[src/rtl/regression_sample_loader.sv]
// regression_sample_loader
//   Write-side front end for the linear-regression engine. Accepts (x, y)
//   sample pairs over a valid/ready handshake, writes them to the engine's
//   sample memory at consecutive addresses from 0, then pulses eng_start with
//   the batch length and holds off input until the engine reports eng_done.
//
// Ports
//   clk, rst          clock, asynchronous active-high reset
//   in_valid/in_ready sample handshake (in_ready is combinational from state)
//   in_x, in_y        sample pair
//   in_last           final sample of a batch, qualified by the handshake
//   mem_we/addr/wx/wy registered sample memory write port
//   eng_start         one-cycle start pulse to the engine
//   n_samples         length of the most recently closed batch
//   eng_done          engine finished (level or pulse), honoured only in RUN
//   trunc             sticky: last batch closed at N_SAMPLES without in_last
//   batch_cnt         completed batches, wraps modulo 2^16
module regression_sample_loader #(
   parameter int unsigned DATA_W    = 20,
   parameter int unsigned ADDR_W    = 8,
   parameter int unsigned N_SAMPLES = 150
) (
   input  logic              clk,
   input  logic              rst,
   input  logic              in_valid,
   output logic              in_ready,
   input  logic [DATA_W-1:0] in_x,
   input  logic [DATA_W-1:0] in_y,
   input  logic              in_last,
   output logic              mem_we,
   output logic [ADDR_W-1:0] mem_addr,
   output logic [DATA_W-1:0] mem_wx,
   output logic [DATA_W-1:0] mem_wy,
   output logic              eng_start,
   output logic [ADDR_W:0]   n_samples,
   input  logic              eng_done,
   output logic              trunc,
   output logic [15:0]       batch_cnt
);

   localparam logic [ADDR_W-1:0] LAST_ADDR = ADDR_W'(N_SAMPLES - 1);

   typedef enum logic [1:0] {LOAD, FLUSH, LAUNCH, RUN} state_t;

   state_t            state;
   state_t            state_next;
   logic [ADDR_W-1:0] wr_ptr;
   logic              accept;
   logic              close;

   // State register
   always_ff @(posedge clk or posedge rst) begin
      if (rst) state <= LOAD;
      else     state <= state_next;
   end

   // Next-state and handshake decode
   always_comb begin
      state_next = state;
      in_ready   = 1'b0;
      accept     = 1'b0;
      close      = 1'b0;
      case (state)
         LOAD: begin
            in_ready = 1'b1;
            accept   = in_valid;
            // batch closes on in_last or when the last address is written
            close    = in_valid & (in_last | (wr_ptr == LAST_ADDR));
            if (close) state_next = FLUSH;
         end
         FLUSH:   state_next = LAUNCH;
         LAUNCH:  state_next = RUN;
         RUN:     if (eng_done) state_next = LOAD;
         default: state_next = LOAD;
      endcase
   end

   // Write port, batch bookkeeping and engine start
   always_ff @(posedge clk or posedge rst) begin
      if (rst) begin
         wr_ptr    <= '0;
         mem_we    <= 1'b0;
         mem_addr  <= '0;
         mem_wx    <= '0;
         mem_wy    <= '0;
         eng_start <= 1'b0;
         n_samples <= '0;
         trunc     <= 1'b0;
         batch_cnt <= '0;
      end else begin
         mem_we <= accept;
         // registered one cycle after FLUSH so it lands in LAUNCH, after the final write
         eng_start <= (state == FLUSH);
         if (accept) begin
            mem_addr <= wr_ptr;
            mem_wx   <= in_x;
            mem_wy   <= in_y;
            wr_ptr   <= wr_ptr + ADDR_W'(1);
            if (wr_ptr == '0) trunc <= 1'b0;
         end
         if (close) begin
            n_samples <= {1'b0, wr_ptr} + (ADDR_W + 1)'(1);
            if (!in_last) trunc <= 1'b1;
         end
         if ((state == RUN) && eng_done) begin
            wr_ptr    <= '0;
            batch_cnt <= batch_cnt + 16'd1;
         end
      end
   end

endmodule
[config.mk]
export PLATFORM = asap7
export DESIGN_NAME = regression_sample_loader
export DESIGN_NICKNAME = d
export VERILOG_FILES = /design/src/rtl/regression_sample_loader.sv
export SDC_FILE = /design/constraint.sdc
export NUM_CORES = 1
export LEC_CHECK = 0
export BUFFER_PORTS_ARGS = -buffer_cell BUFx4_ASAP7_75t_R
export CORE_UTILIZATION = 58
export CORNER = WC
export DETAILED_ROUTE_END_ITERATION = 8
export HOLD_SLACK_MARGIN = 8.0
export PLACE_DENSITY = 0.89
export SLEW_MARGIN = 20
export SYNTH_ARGS = -nofsm -noshare
export SYNTH_HDL_FRONTEND = slang
export SYNTH_SLANG_ARGS = --single-unit
[constraint.sdc]
# times in ps, capacitances in fF
create_clock -name clk -period 649 [get_ports clk]
set_input_delay 64.9 -clock clk [delete_from_list [all_inputs] [get_ports clk]]
set_output_delay 64.9 -clock clk [all_outputs]
set_load 3 [all_outputs]
==> results by group, run 1 <==
Final layout
  • Layout cell share with drive strength beyond 1: 45.7%
  • Final #Nets: about 640
  • ANT cells: 0
  • Layout area overhead: 33.4%

Hold path
  • Worst hold-check path type: in -> reg
  • Min-delay src: in_last

Route
  • ANT nets after route: 0
  • DRC viols: 0
  • Initial DRC count: 100
  • First-pass detailed-route iteration total: 3
  • Wire per inst: approximately 1.7 µm
  • Vias: between 4000 and 5000
  • Total routed wirelength: about 1200 µm
  • Via density per instance: between 6 and 7
  • M2 Routed Length: a little over 400 µm
  • M3 WL post-DR: roughly 560 µm
  • Routed wl M4: about 140 µm

Timing
  • RSZ-0062 raised after global routing: false
  • Clk_skew: approximately 12 ps
  • Slew Limit Fails: 0
  • Least-Margin Pin Slew: approximately 230 ps
  • PnR worst setup slack: ~150 ps
  • Fin Setup TNS: 0 ps
  • Final Setup Violations: 0
  • Tcrit/Tclk final: just under 80%
  • Maximum clock rate: roughly 2000 MHz
  • Crit path time final: around 500 ps
  • Final Hold Violating Endpoints: 0
  • Relative slew slack: between 20% and 30%

Worst setup path
  • CP cell instances: NAND3x1 -> INVx3 -> BUFx2 -> AND2x2 -> AO21x1
  • CP arrival: between 500 and 600 ps
  • Critical path fanouts, max: 41
  • Max incr delay on CP: between 100 and 150 ps
  • Worst Setup SP: state[0]
  • Worst path slowest cell: DFFASRHQNx1
  • Crit path required time: about 700 ps
  • Worst R2R Start: state[0]
  • Setup crit start kind: flip-flop
  • Crit path capture type: flip-flop
  • Setup CP Type: reg -> reg

CTS
  • Resized Gates After CTS: 0
  • TritonCTS Sinks: 86
  • Bufs on Longest Clock Path: 2
  • CTS root buffer: BUFx2
  • CTS Buf Count: 9
  • CTS tree: done
  • Clk slew on worst S/H paths: between 60 and 70 ps
  • Clock latency on the worst-skew pair: 100 ps
  • Htree depth: 3

Die
  • Die X: around 12 µm
  • I/O Pins: about 120
  • Core ar.: a little under 100 µm²
  • Initial Utilization: 60.1%
  • Die area: between 100 and 150 µm²
  • Number of core rows: 36
  • Die Y: between 10 and 15 µm

Global route
  • First-pass GRT wire length: between 1500 and 2000 µm
  • Vias in the first global route: just under 4000
  • Largest net degree at the start of global routing: about 70
  • GRT Util Overall: under 10%
  • Gr ovfl total: 0

Logic synthesis
  • Syn. warnings: 1
  • Synth cell types: 32
  • Synthesized area per cell: between 0.1 and 0.15 µm²
  • Xor/xnor share of the synthesized area: around 4.2%
  • Main combinational cell family by area after synthesis: compound AO/OA/AOI/OAI gates
  • Adder-cell area share of the yosys netlist: 0%
  • Post-synthesis sequential area ratio: a little under three fifths
  • #FFs+latches synth: 86
  • Post-Syn Instances: 390
  • Mapped Area: 58.4 µm²
  • Post-synth ARST share: 100%
  • Predominant post-synthesis flop cell: DFFASRHQNx1
  • Complex-gate fraction of the synthesized area: 15.7%
  • Post-synthesis simple-gate area fraction: between 10% and 20%

Outcome
  • Status: completed

Placed design
  • Place WS: approximately 170 ps
  • RePlAce Congestion: roughly 0.54
  • # port buffers: 121
  • Detailed placer's ending HPWL: between 800 and 900 µm

Pwr
  • Int Power: 0.367 mW
  • Clock share of power: between 10% and 20%
  • Gate power share: between 50% and 60%
  • PD cells: between 7000 and 8000 nW/µm²
  • Switching Power: between 0.2 and 0.25 mW
  • Leakage Power: just under 800 nW
  • Switching part of the total: 35.8%
  • Worst VDD drop: 0.00325 V
  • Sequential Power Share: between 30% and 40%

Run
  • Max Cap Violations: 0
## worst paths after layout
path | endpoint | slack [ps] | cells past startpoint
worst min register to register | mem_addr[5] | 82 | 1
max in group asynchronous | mem_addr[4] | 475 | 6
worst max-delay path | mem_wy[4] | 147 | 5
worst min-delay path | trunc | 20 | 4
worst max register to register | mem_wy[4] | 147 | 5
min in group asynchronous | batch_cnt[8] | 29 | 4
## registers in the layout, summed over array words and instances, names as in the netlist
register,flops
mem_wy,20
mem_addr,8
batch_cnt,16
n_samples,9
mem_wx,20
state,2
mem_we,1
eng_start,1
trunc,1
wr_ptr,8
## through the flow
step                      instances  total power [mW]  utilization (%)  area [µm²]  hold WS, ps
after floorplan                 475             0.409                -        62.1         55.1
after global placement          649             0.509             77.4        75.2         84.2
after detailed placement        652             0.515             77.9        75.6         84.3
after CTS                       670             0.573             79.4        77.1         17.4
after global routing            674             0.591             80.2        77.9         11.7
final                           674             0.572             80.2        77.9         20.1
## critical path: cells and delay by family, from the launching register on
family / cells / cell delay (ps)
AO/OA/AOI/OAI: 1 / 24
buffers and inverters: 2 / 196
flip-flops: 1 / 139
AND/OR/NAND/NOR: 2 / 102
## final cells by class
cell class,instances,area (µm²)
sequential,86,32.6
multi-input combinational,193,20.3
tap,72,2.10
clock inverter,3,0.219
timing repair buffer,133,13.9
inverter,88,3.92
tie,86,3.76
fill,447,19.2
clock buffer,13,1.08
## logic make-up (layout without fill, tap and decap cells)
kind of cell | after synthesis | after routing
buffers and inverters | 110 | 237
AND/OR/NAND/NOR | 93 | 93
flip-flops | 86 | 86
AO/OA/AOI/OAI | 85 | 85
XOR/XNOR | 15 | 15
other | 1 | 86
## metal layers
layer | vias to the layer above | part of all wire, % | track usage, %
M1 | 1532 | - | -
M2 | 2256 | 35 | 23.0
M3 | 295 | 48 | 18.6
M4 | 65 | 12 | 2.74
M5 | 0 | 4.3 | 3.70
M6 | 0 | 0 | 0
M7 | - | 0 | 0
## power by group through the flow
stage	Sequential [mW]	Clock, mW	Combinational [mW]
2_1_floorplan	0.219	0	0.190
3_3_place_gp	0.227	0	0.282
3_5_place_dp	0.229	0	0.286
4_1_cts	0.225	0.0606	0.288
5_1_grt	0.228	0.0642	0.299
6_report	0.224	0.0601	0.288
## cell usage in the layout, fill, tap and decap left out, types with 2 or more instances in the layout
cell | Yosys | routed
BUFx4 | 0 | 121
INVx1 | 88 | 86
DFFASRHQNx1 | 86 | 86
TIEHIx1 | 1 | 86
OA21x2 | 47 | 47
OR2x2 | 41 | 41
BUFx2 | 21 | 19
AO21x1 | 14 | 14
AND2x2 | 12 | 12
XNOR2x2 | 11 | 11
OR3x1 | 8 | 8
AOI21x1 | 8 | 8
NAND2x1 | 7 | 7
OAI21x1 | 7 | 7
OR4x2 | 5 | 5
AND4x1 | 5 | 5
NOR2x1 | 5 | 5
INVx3 | 0 | 4
OR5x2 | 3 | 3
XNOR2x1 | 3 | 3
BUFx6f | 0 | 3
OR5x1 | 2 | 2
OAI22x1 | 2 | 2
AND3x1 | 2 | 2
AO32x1 | 2 | 2
BUFx16f | 0 | 2
## cells in the mapped netlist (all sizes together), types with 2 or more instances
library cell | instances | share of area (%)
OR2 | 41 | 6.1
OR3 | 8 | 1.2
OA21 | 47 | 8.2
OR4 | 6 | 1.2
OAI21 | 7 | 1.4
OAI22 | 2 | 0.50
NOR2 | 5 | 0.75
BUF | 22 | 2.8
AND4 | 5 | 0.87
AND2 | 12 | 1.8
NAND2 | 7 | 1.0
AND3 | 2 | 0.30
XNOR2 | 14 | 3.9
INV | 88 | 6.6
AO21 | 14 | 2.1
AO32 | 2 | 0.40
AOI21 | 8 | 1.6
DFFASRHQN | 86 | 56
OR5 | 5 | 1.1
## timing repair
| action | in CTS | in global routing |
|---|---|---|
| hold buffers | 2 | 2 |
| hold endpoints to repair | 1 | 14 |
| setup buffers | 0 | 0 |
Power figures use the tool's default switching activity.
==> run 2: changes to the inputs <==
Settings changed: ABC_AREA from default to 1, CORE_UTILIZATION 58 to 54, PLACE_DENSITY 0.89 to 0.84.
Clock period 649 ps to 470 ps, I/O delays scaled along.
==> results by group, run 2 <==
Die
  • Die X: 12.6 µm (+4.5%)
  • Die area: 158 µm² (+9.2%)
  • I/O Pins: 122 (unchanged)
  • Initial Utilization: 55.9% (-4.2 points)
  • Number of core rows: 38 (+5.6%)
  • Die Y: 12.6 µm (+4.5%)
  • Core ar.: 108 µm² (+11%)

CTS
  • Clk slew on worst S/H paths: 63 ps (about the same)
  • TritonCTS Sinks: 86 (unchanged)
  • CTS root buffer: BUFx2
  • Clock latency on the worst-skew pair: 100 ps (about the same)
  • Bufs on Longest Clock Path: 2 (unchanged)
  • CTS tree: done
  • Postcts setup bufs: 0 (unchanged)
  • CTS Buf Count: 9 (unchanged)
  • Htree depth: 3 (unchanged)

Global route
  • Vias in the first global route: 4271 (+11%)
  • First-pass GRT wire length: 2040 µm (+9.7%)
  • GRT busiest layer: M2
  • M4 usage: 2.91% (+0.17 points)
  • M2 usage: 22.8% (-0.27 points)
  • M3 usage: 18.9% (+0.32 points)
  • Largest net degree at the start of global routing: 67 (-5.6%)
  • Gr ovfl total: 0 (unchanged)
  • GRT Util Overall: 9.75% (+0.037 points)

Logic synthesis
  • Post-Syn Instances: 406 (+4.1%)
  • Most frequent cells after synthesis: 86 x DFFASRHQNx1, 86 x INVx1, 69 x NOR2x1
  • Predominant post-synthesis flop cell: DFFASRHQNx1
  • Mapped Area: 60.4 µm² (+3.5%)
  • Synth cell types: 32 (unchanged)
  • Synthesized area per cell: 0.149 µm² (-0.61%)
  • Post-synth ARST share: 100% (unchanged)
  • Main area contributors after synthesis: DFFASRHQNx1 54%, NOR2x1 10%, AO21x1 7.7%
  • Yosys top cell area share: 54.0% (-1.9 points)
  • Post-synthesis sequential area ratio: 54.0% (-1.9 points)
  • Syn. warnings: 1 (unchanged)
  • Dominant cell type by area after synthesis: DFFASRHQNx1
  • #FFs+latches synth: 86 (unchanged)

Worst setup path
  • CP Buf/Inv Count: 2 (unchanged)
  • CP arrival: 497 ps (-74 ps)
  • Worst Setup SP: state[0]
  • Critical path fanouts, max: 6 (-85%)
  • R2R depth: 6 (+1)
  • Setup CP Type: reg -> reg
  • Worst path slowest cell: DFFASRHQNx1
  • Critical R2R Capture: batch_cnt[5]
  • Crit path required time: 539 ps (-179 ps)
  • Setup crit start kind: flip-flop
  • Crit path capture type: flip-flop
  • CP cell instances: INVx1 -> NAND3x2 -> INVx3 -> AND3x1 -> NAND2x1 -> XOR2x2
  • Reg2Reg Setup Slack: 42 ps (-105 ps)
  • Max incr delay on CP: 128 ps (-12 ps)
  • Worst R2R Start: state[0]
  • Crit-path leading delay family: simple AND/OR/NAND/NOR gates

Pwr
  • Sequential Power Share: 37.8% (-1.4 points)
  • Power Total: 0.793 mW (+39%)
  • Clock share of power: 11.6% (+1.1 points)
  • Switching part of the total: 37.7% (+1.9 points)
  • Switching Power: 0.299 mW (+46%)
  • Gate power share: 50.6% (+0.3 points)
  • Int Power: 0.493 mW (+35%)
  • Leakage Power: 887 nW (+12%)
  • Worst VDD drop: 0.00639 V (+96%)
  • PD cells: 9280 nW/µm² (+26%)

Final layout
  • Layout area overhead: 41.6%
  • ANT cells: 0 (unchanged)
  • Commonest non-fill, non-tap cell in the layout: BUFx4
  • Final #Nets: 745 (+16%)
  • Layout fillers: 500 (+12%)
  • Top flop regs: mem_wx x20, mem_wy x20, batch_cnt x16
  • Most frequent cells in the layout: 121 x BUFx4, 101 x BUFx2, 86 x DFFASRHQNx1, 86 x TIEHIx1, 85 x INVx1
  • Layout cell share with drive strength beyond 1: 38.5% (-7.1 points)

Timing
  • Relative slew slack: 36.2% (+7.1 points)
  • Clk_skew: 12.3 ps (+0.382 ps)
  • Maximum clock rate: 2340 MHz (+17%)
  • RSZ-0062 raised after global routing: false
  • Least-Margin Pin Slew: 204 ps (-22.8 ps)
  • Crit path time final: 428 ps (-73.8 ps)
  • Slew Limit Fails: 0 (unchanged)
  • Tcrit/Tclk final: 91.0% (+14 points)
  • Final Hold Violating Endpoints: 0 (unchanged)
  • Final Setup Violations: 0 (unchanged)
  • Fin Setup TNS: 0 ps (unchanged)

Hold path
  • Worst hold-check path type: in -> async

Route
  • M3 WL post-DR: 632 µm (+13%)
  • ANT nets after route: 0 (unchanged)
  • Vias: 4529 (+9.2%)
  • M2 Routed Length: 461 µm (+13%)
  • Initial DRC count: 102 (+2.0%)
  • DRC viols: 0 (unchanged)
  • Wire per inst: 1.65 µm (-3.5%)
  • First-pass detailed-route iteration total: 3 (unchanged)
  • Total routed wirelength: 1290 µm (+12%)
  • Via density per instance: 5.81 (-5.5%)
  • Routed wl M4: 134 µm (-2.2%)

Run
  • Max Cap Violations: 0 (unchanged)

Outcome
  • Status: completed

Placed design
  • RePlAce Congestion: 0.530 (-1.5%)
  • # port buffers: 121 (unchanged)
  • Detailed placer's ending HPWL: 867 µm (-1.3%)
-- run 2: changes by cell type after synthesis, sizes merged, moves of 6 or more --
cell	change
AND2	-6
OR3	-6
NOR2	+67
OR4	-6
NAND2	+14
XOR2	+14
OA21	-45
XNOR2	-13
OR2	-41
AO21	+40
-- run 2: timing repair --
item | CTS | global route
hold endpoints to repair | 102 | 15
resized for setup | 0 | 0
hold buffers | 74 | 14
-- run 2: cell type report --
type / instances / area, µm² / area share [%]
multi-input combinational: 210 / 21.7 / 25.4
sequential: 86 / 32.6 / 38.1
clock buffer: 14 / 1.46 / 1.71
tie: 86 / 3.76 / 4.40
tap: 76 / 2.22 / 2.59
inverter: 92 / 4.34 / 5.08
timing repair buffer: 215 / 19.4 / 22.7
-- run 2: cells by family (layout without fill, tap and decap cells) --
kind of cell,Yosys count,after routing,share of synthesized area (%)
buffers and inverters,109,321,10.0
AOI/OAI and AO/OA,79,79,12.7
DFF,86,86,54.0
and+or+nand+nor,115,115,19.0
xor gates and xnor gates,16,16,4.25
other,1,86,0.0724
-- run 2: worst min-delay path: cells and delay by family --
| kind | cells | cell delay [ps] |
|---|---|---|
| buffers and inverters | 3 | 133 |
-- run 2: metal layers --
metal	vias to the layer above	part of all wire [%]
M1	1714	-
M2	2416	36
M3	332	49
M4	67	10
M5	0	4.4
M6	0	0
M7	-	0
-- run 2: how the worst max path moves through the flow --
stage | to | slack, ps | cells after the start
after floorplan | batch_cnt[0] | 24 | 1
after global placement | batch_cnt[5] | 70 | 6
after detailed placement | batch_cnt[5] | 60 | 6
after CTS | batch_cnt[5] | 46 | 6
after global routing | batch_cnt[5] | 27 | 6
final | batch_cnt[5] | 42 | 6
-- run 2: through the flow --
stage,setup WS [ps],std cells,utilization (%),area (µm²),hold slack [ps]
6_report,42.1,779,79.1,85.5,28.0
5_1_grt,27.2,779,79.1,85.5,20.7
4_1_cts,46.2,765,78.2,84.5,8.03
3_5_place_dp,60.3,677,71.8,77.6,72.9
3_3_place_gp,69.6,677,71.8,77.6,72.4
2_1_floorplan,23.8,491,-,64.1,39.0
-- run 2: power groups by stage --
stage          Combinational [mW]  Clock (mW)  Sequential (mW)
2_1_floorplan               0.265           0            0.296
6_report                    0.401      0.0920            0.300
4_1_cts                     0.398      0.0932            0.299
5_1_grt                     0.419      0.0982            0.304
3_3_place_gp                0.383           0            0.302
3_5_place_dp                0.388           0            0.304
==> run 3: changes to the inputs <==
--- a/config.mk
+++ b/config.mk
@@ -7,4 +7,4 @@
 export LEC_CHECK = 0
-export ABC_AREA = 1
 export BUFFER_PORTS_ARGS = -buffer_cell BUFx4_ASAP7_75t_R
+export CAP_MARGIN = 10
 export CORE_UTILIZATION = 54
--- a/constraint.sdc
+++ b/constraint.sdc
@@ -4,2 +4,2 @@
 set_output_delay 47 -clock clk [all_outputs]
-set_load 3 [all_outputs]
+set_load 0.5 [all_outputs]
==> results by group, run 3 (synthesis gave the netlist of run 1 again) <==
Timing
  • RSZ-0062 raised after global routing: false
  • Tcrit/Tclk final: 93.4% (+2.4 points)
  • Fin Setup TNS: 0 ps (unchanged)
  • Least-Margin Pin Slew: 215 ps (+11.0 ps)
  • Relative slew slack: 32.8% (-3.4 points)
  • Slew Limit Fails: 0 (unchanged)
  • Final Hold Violating Endpoints: 0 (unchanged)
  • Hold WS: 20.3 ps (-7.68 ps)
  • Maximum clock rate: 2280 MHz (-2.5%)
  • Clk_skew: 9.39 ps (-2.95 ps)
  • Final Setup Violations: 0 (unchanged)
  • Crit path time final: 439 ps (+11.1 ps)

Worst setup path
  • Crit path capture type: flip-flop
  • CP arrival: 511 ps (+14 ps)
  • Crit path required time: 542 ps (+3 ps)
  • Critical path fanouts, max: 13 (+7)
  • Setup crit start kind: flip-flop
  • Setup CP Type: reg -> reg
  • Worst Setup SP: state[1]
  • Worst R2R Start: state[1]

Route
  • Total routed wirelength: 1220 µm (-5.4%)
  • DRC viols: 0 (unchanged)
  • Via density per instance: 5.97 (+2.7%)
  • Initial DRC count: 91 (-11%)
  • First-pass detailed-route iteration total: 4 (+1)
  • Vias: 4323 (-4.5%)
  • Wire per inst: 1.68 µm (+1.7%)
  • ANT nets after route: 0 (unchanged)

Pwr
  • PD cells: 9230 nW/µm² (-0.55%)
  • Power Total: 0.749 mW (-5.5%)
  • Worst VDD drop: 0.00433 V (-32%)
  • Leakage Power: 831 nW (-6.3%)

CTS
  • Clock latency on the worst-skew pair: 100 ps (about the same)
  • CTS root buffer: BUFx2
  • Clk slew on worst S/H paths: 60 ps (-3 ps)
  • CTS Buf Count: 9 (unchanged)
  • TritonCTS Sinks: 86 (unchanged)
  • Bufs on Longest Clock Path: 2 (unchanged)
  • Htree depth: 3 (unchanged)
  • CTS tree: done

Die
  • I/O Pins: 122 (unchanged)
  • Core ar.: 106 µm² (-1.5%)
  • Die area: 154 µm² (-2.8%)
  • Number of core rows: 38 (unchanged)
  • Initial Utilization: 54.9% (-1.0 points)
  • Die X: 12.4 µm (-1.4%)
  • Die Y: 12.4 µm (-1.4%)

Placed design
  • # port buffers: 121 (unchanged)
  • Placed inst area: 76.1 µm² (-2.0%)
  • RePlAce Congestion: 0.538 (+1.4%)
  • Detailed placer's ending HPWL: 861 µm (-0.75%)

Outcome
  • Status: completed

Final layout
  • Layout cell share with drive strength beyond 1: 49.5% (+11 points)
  • Top flop regs: mem_wx x20, mem_wy x20, batch_cnt x16
  • Final #Nets: 688 (-7.7%)
  • Layout area overhead: 39.1%
  • Post-route cell area: 81.2 µm² (-5.0%)
  • Layout fillers: 477 (-4.6%)
  • ANT cells: 0 (unchanged)
  • Commonest non-fill, non-tap cell in the layout: BUFx4
  • Most frequent cells in the layout: 121 x BUFx4, 86 x INVx1, 86 x DFFASRHQNx1, 86 x TIEHIx1, 65 x BUFx2

Hold path
  • Worst hold-check path type: in -> reg
  • Min-delay src: eng_done

Global route
  • GRT Util Overall: 10.0% (+0.26 points)
  • Vias in the first global route: 4138 (-3.1%)
  • Gr ovfl total: 0 (unchanged)
  • Largest net degree at the start of global routing: 63 (-6.0%)
  • First-pass GRT wire length: 1990 µm (-2.8%)

Run
  • Max Cap Violations: 0 (unchanged)
[run 3: worst paths after layout]
check / end / cells past startpoint / slack [ps]
max reg2reg: batch_cnt[4] / 4 / 31
max: batch_cnt[4] / 4 / 31
min: state[0] / 4 / 20
min in group asynchronous: mem_wy[9] / 3 / 27
max in group asynchronous: mem_wy[4] / 4 / 299
min reg2reg: mem_addr[6] / 1 / 83
[run 3: per-layer routing]
metal	wire length (µm)	vias up	track usage [%]
M1	-	1625	-
M2	431	2340	23.7
M3	579	302	19.1
M4	152	56	3.29
M5	52	0	3.54
M6	0	0	0
M7	0	-	0
[run 3: worst max-delay path: stages, from the launching register on]
cell and delay [ps]:
DFFASRHQNx1 135, OR5x2 125, BUFx2 54, OR3x1 51, XNOR2x2 46
[run 3: power by group]
part	internal [mW]	total, mW	switching, mW
registers	0.268	0.305	0.0374
clock network	0.0483	0.102	0.0541
logic	0.214	0.342	0.127
[run 3: through the flow]
stage / cells / setup slack [ps] / utilization (%)
CTS: 723 / 18.1 / 76.3
finish: 724 / 31.0 / 76.3
global route: 724 / 24.4 / 76.3
detailed placement: 662 / 29.3 / 71.5
floorplan: 475 / 23.8 / -
global placement: 662 / 36.4 / 71.5
[run 3: area by class of cell]
cell class	count	area, µm²	share of cell area [%]
flip-flops and latches	86	32.6	40.1
multi-input cells	193	20.3	24.9
repair buffers	179	16.7	20.6
inverters	88	3.92	4.83
tie cells	86	3.76	4.63
well taps	76	2.22	2.73
clock buffers	15	1.66	2.05
clock inverters	1	0.0875	0.108
[run 3: repair_timing]
action / 4_1_cts / 5_1_grt
setup endpoints to repair: 0 / 29
setup buffers: 0 / 0
resized for setup: 0 / 1
hold buffers: 45 / 1
endpoints found under the hold margin: 103 / 1
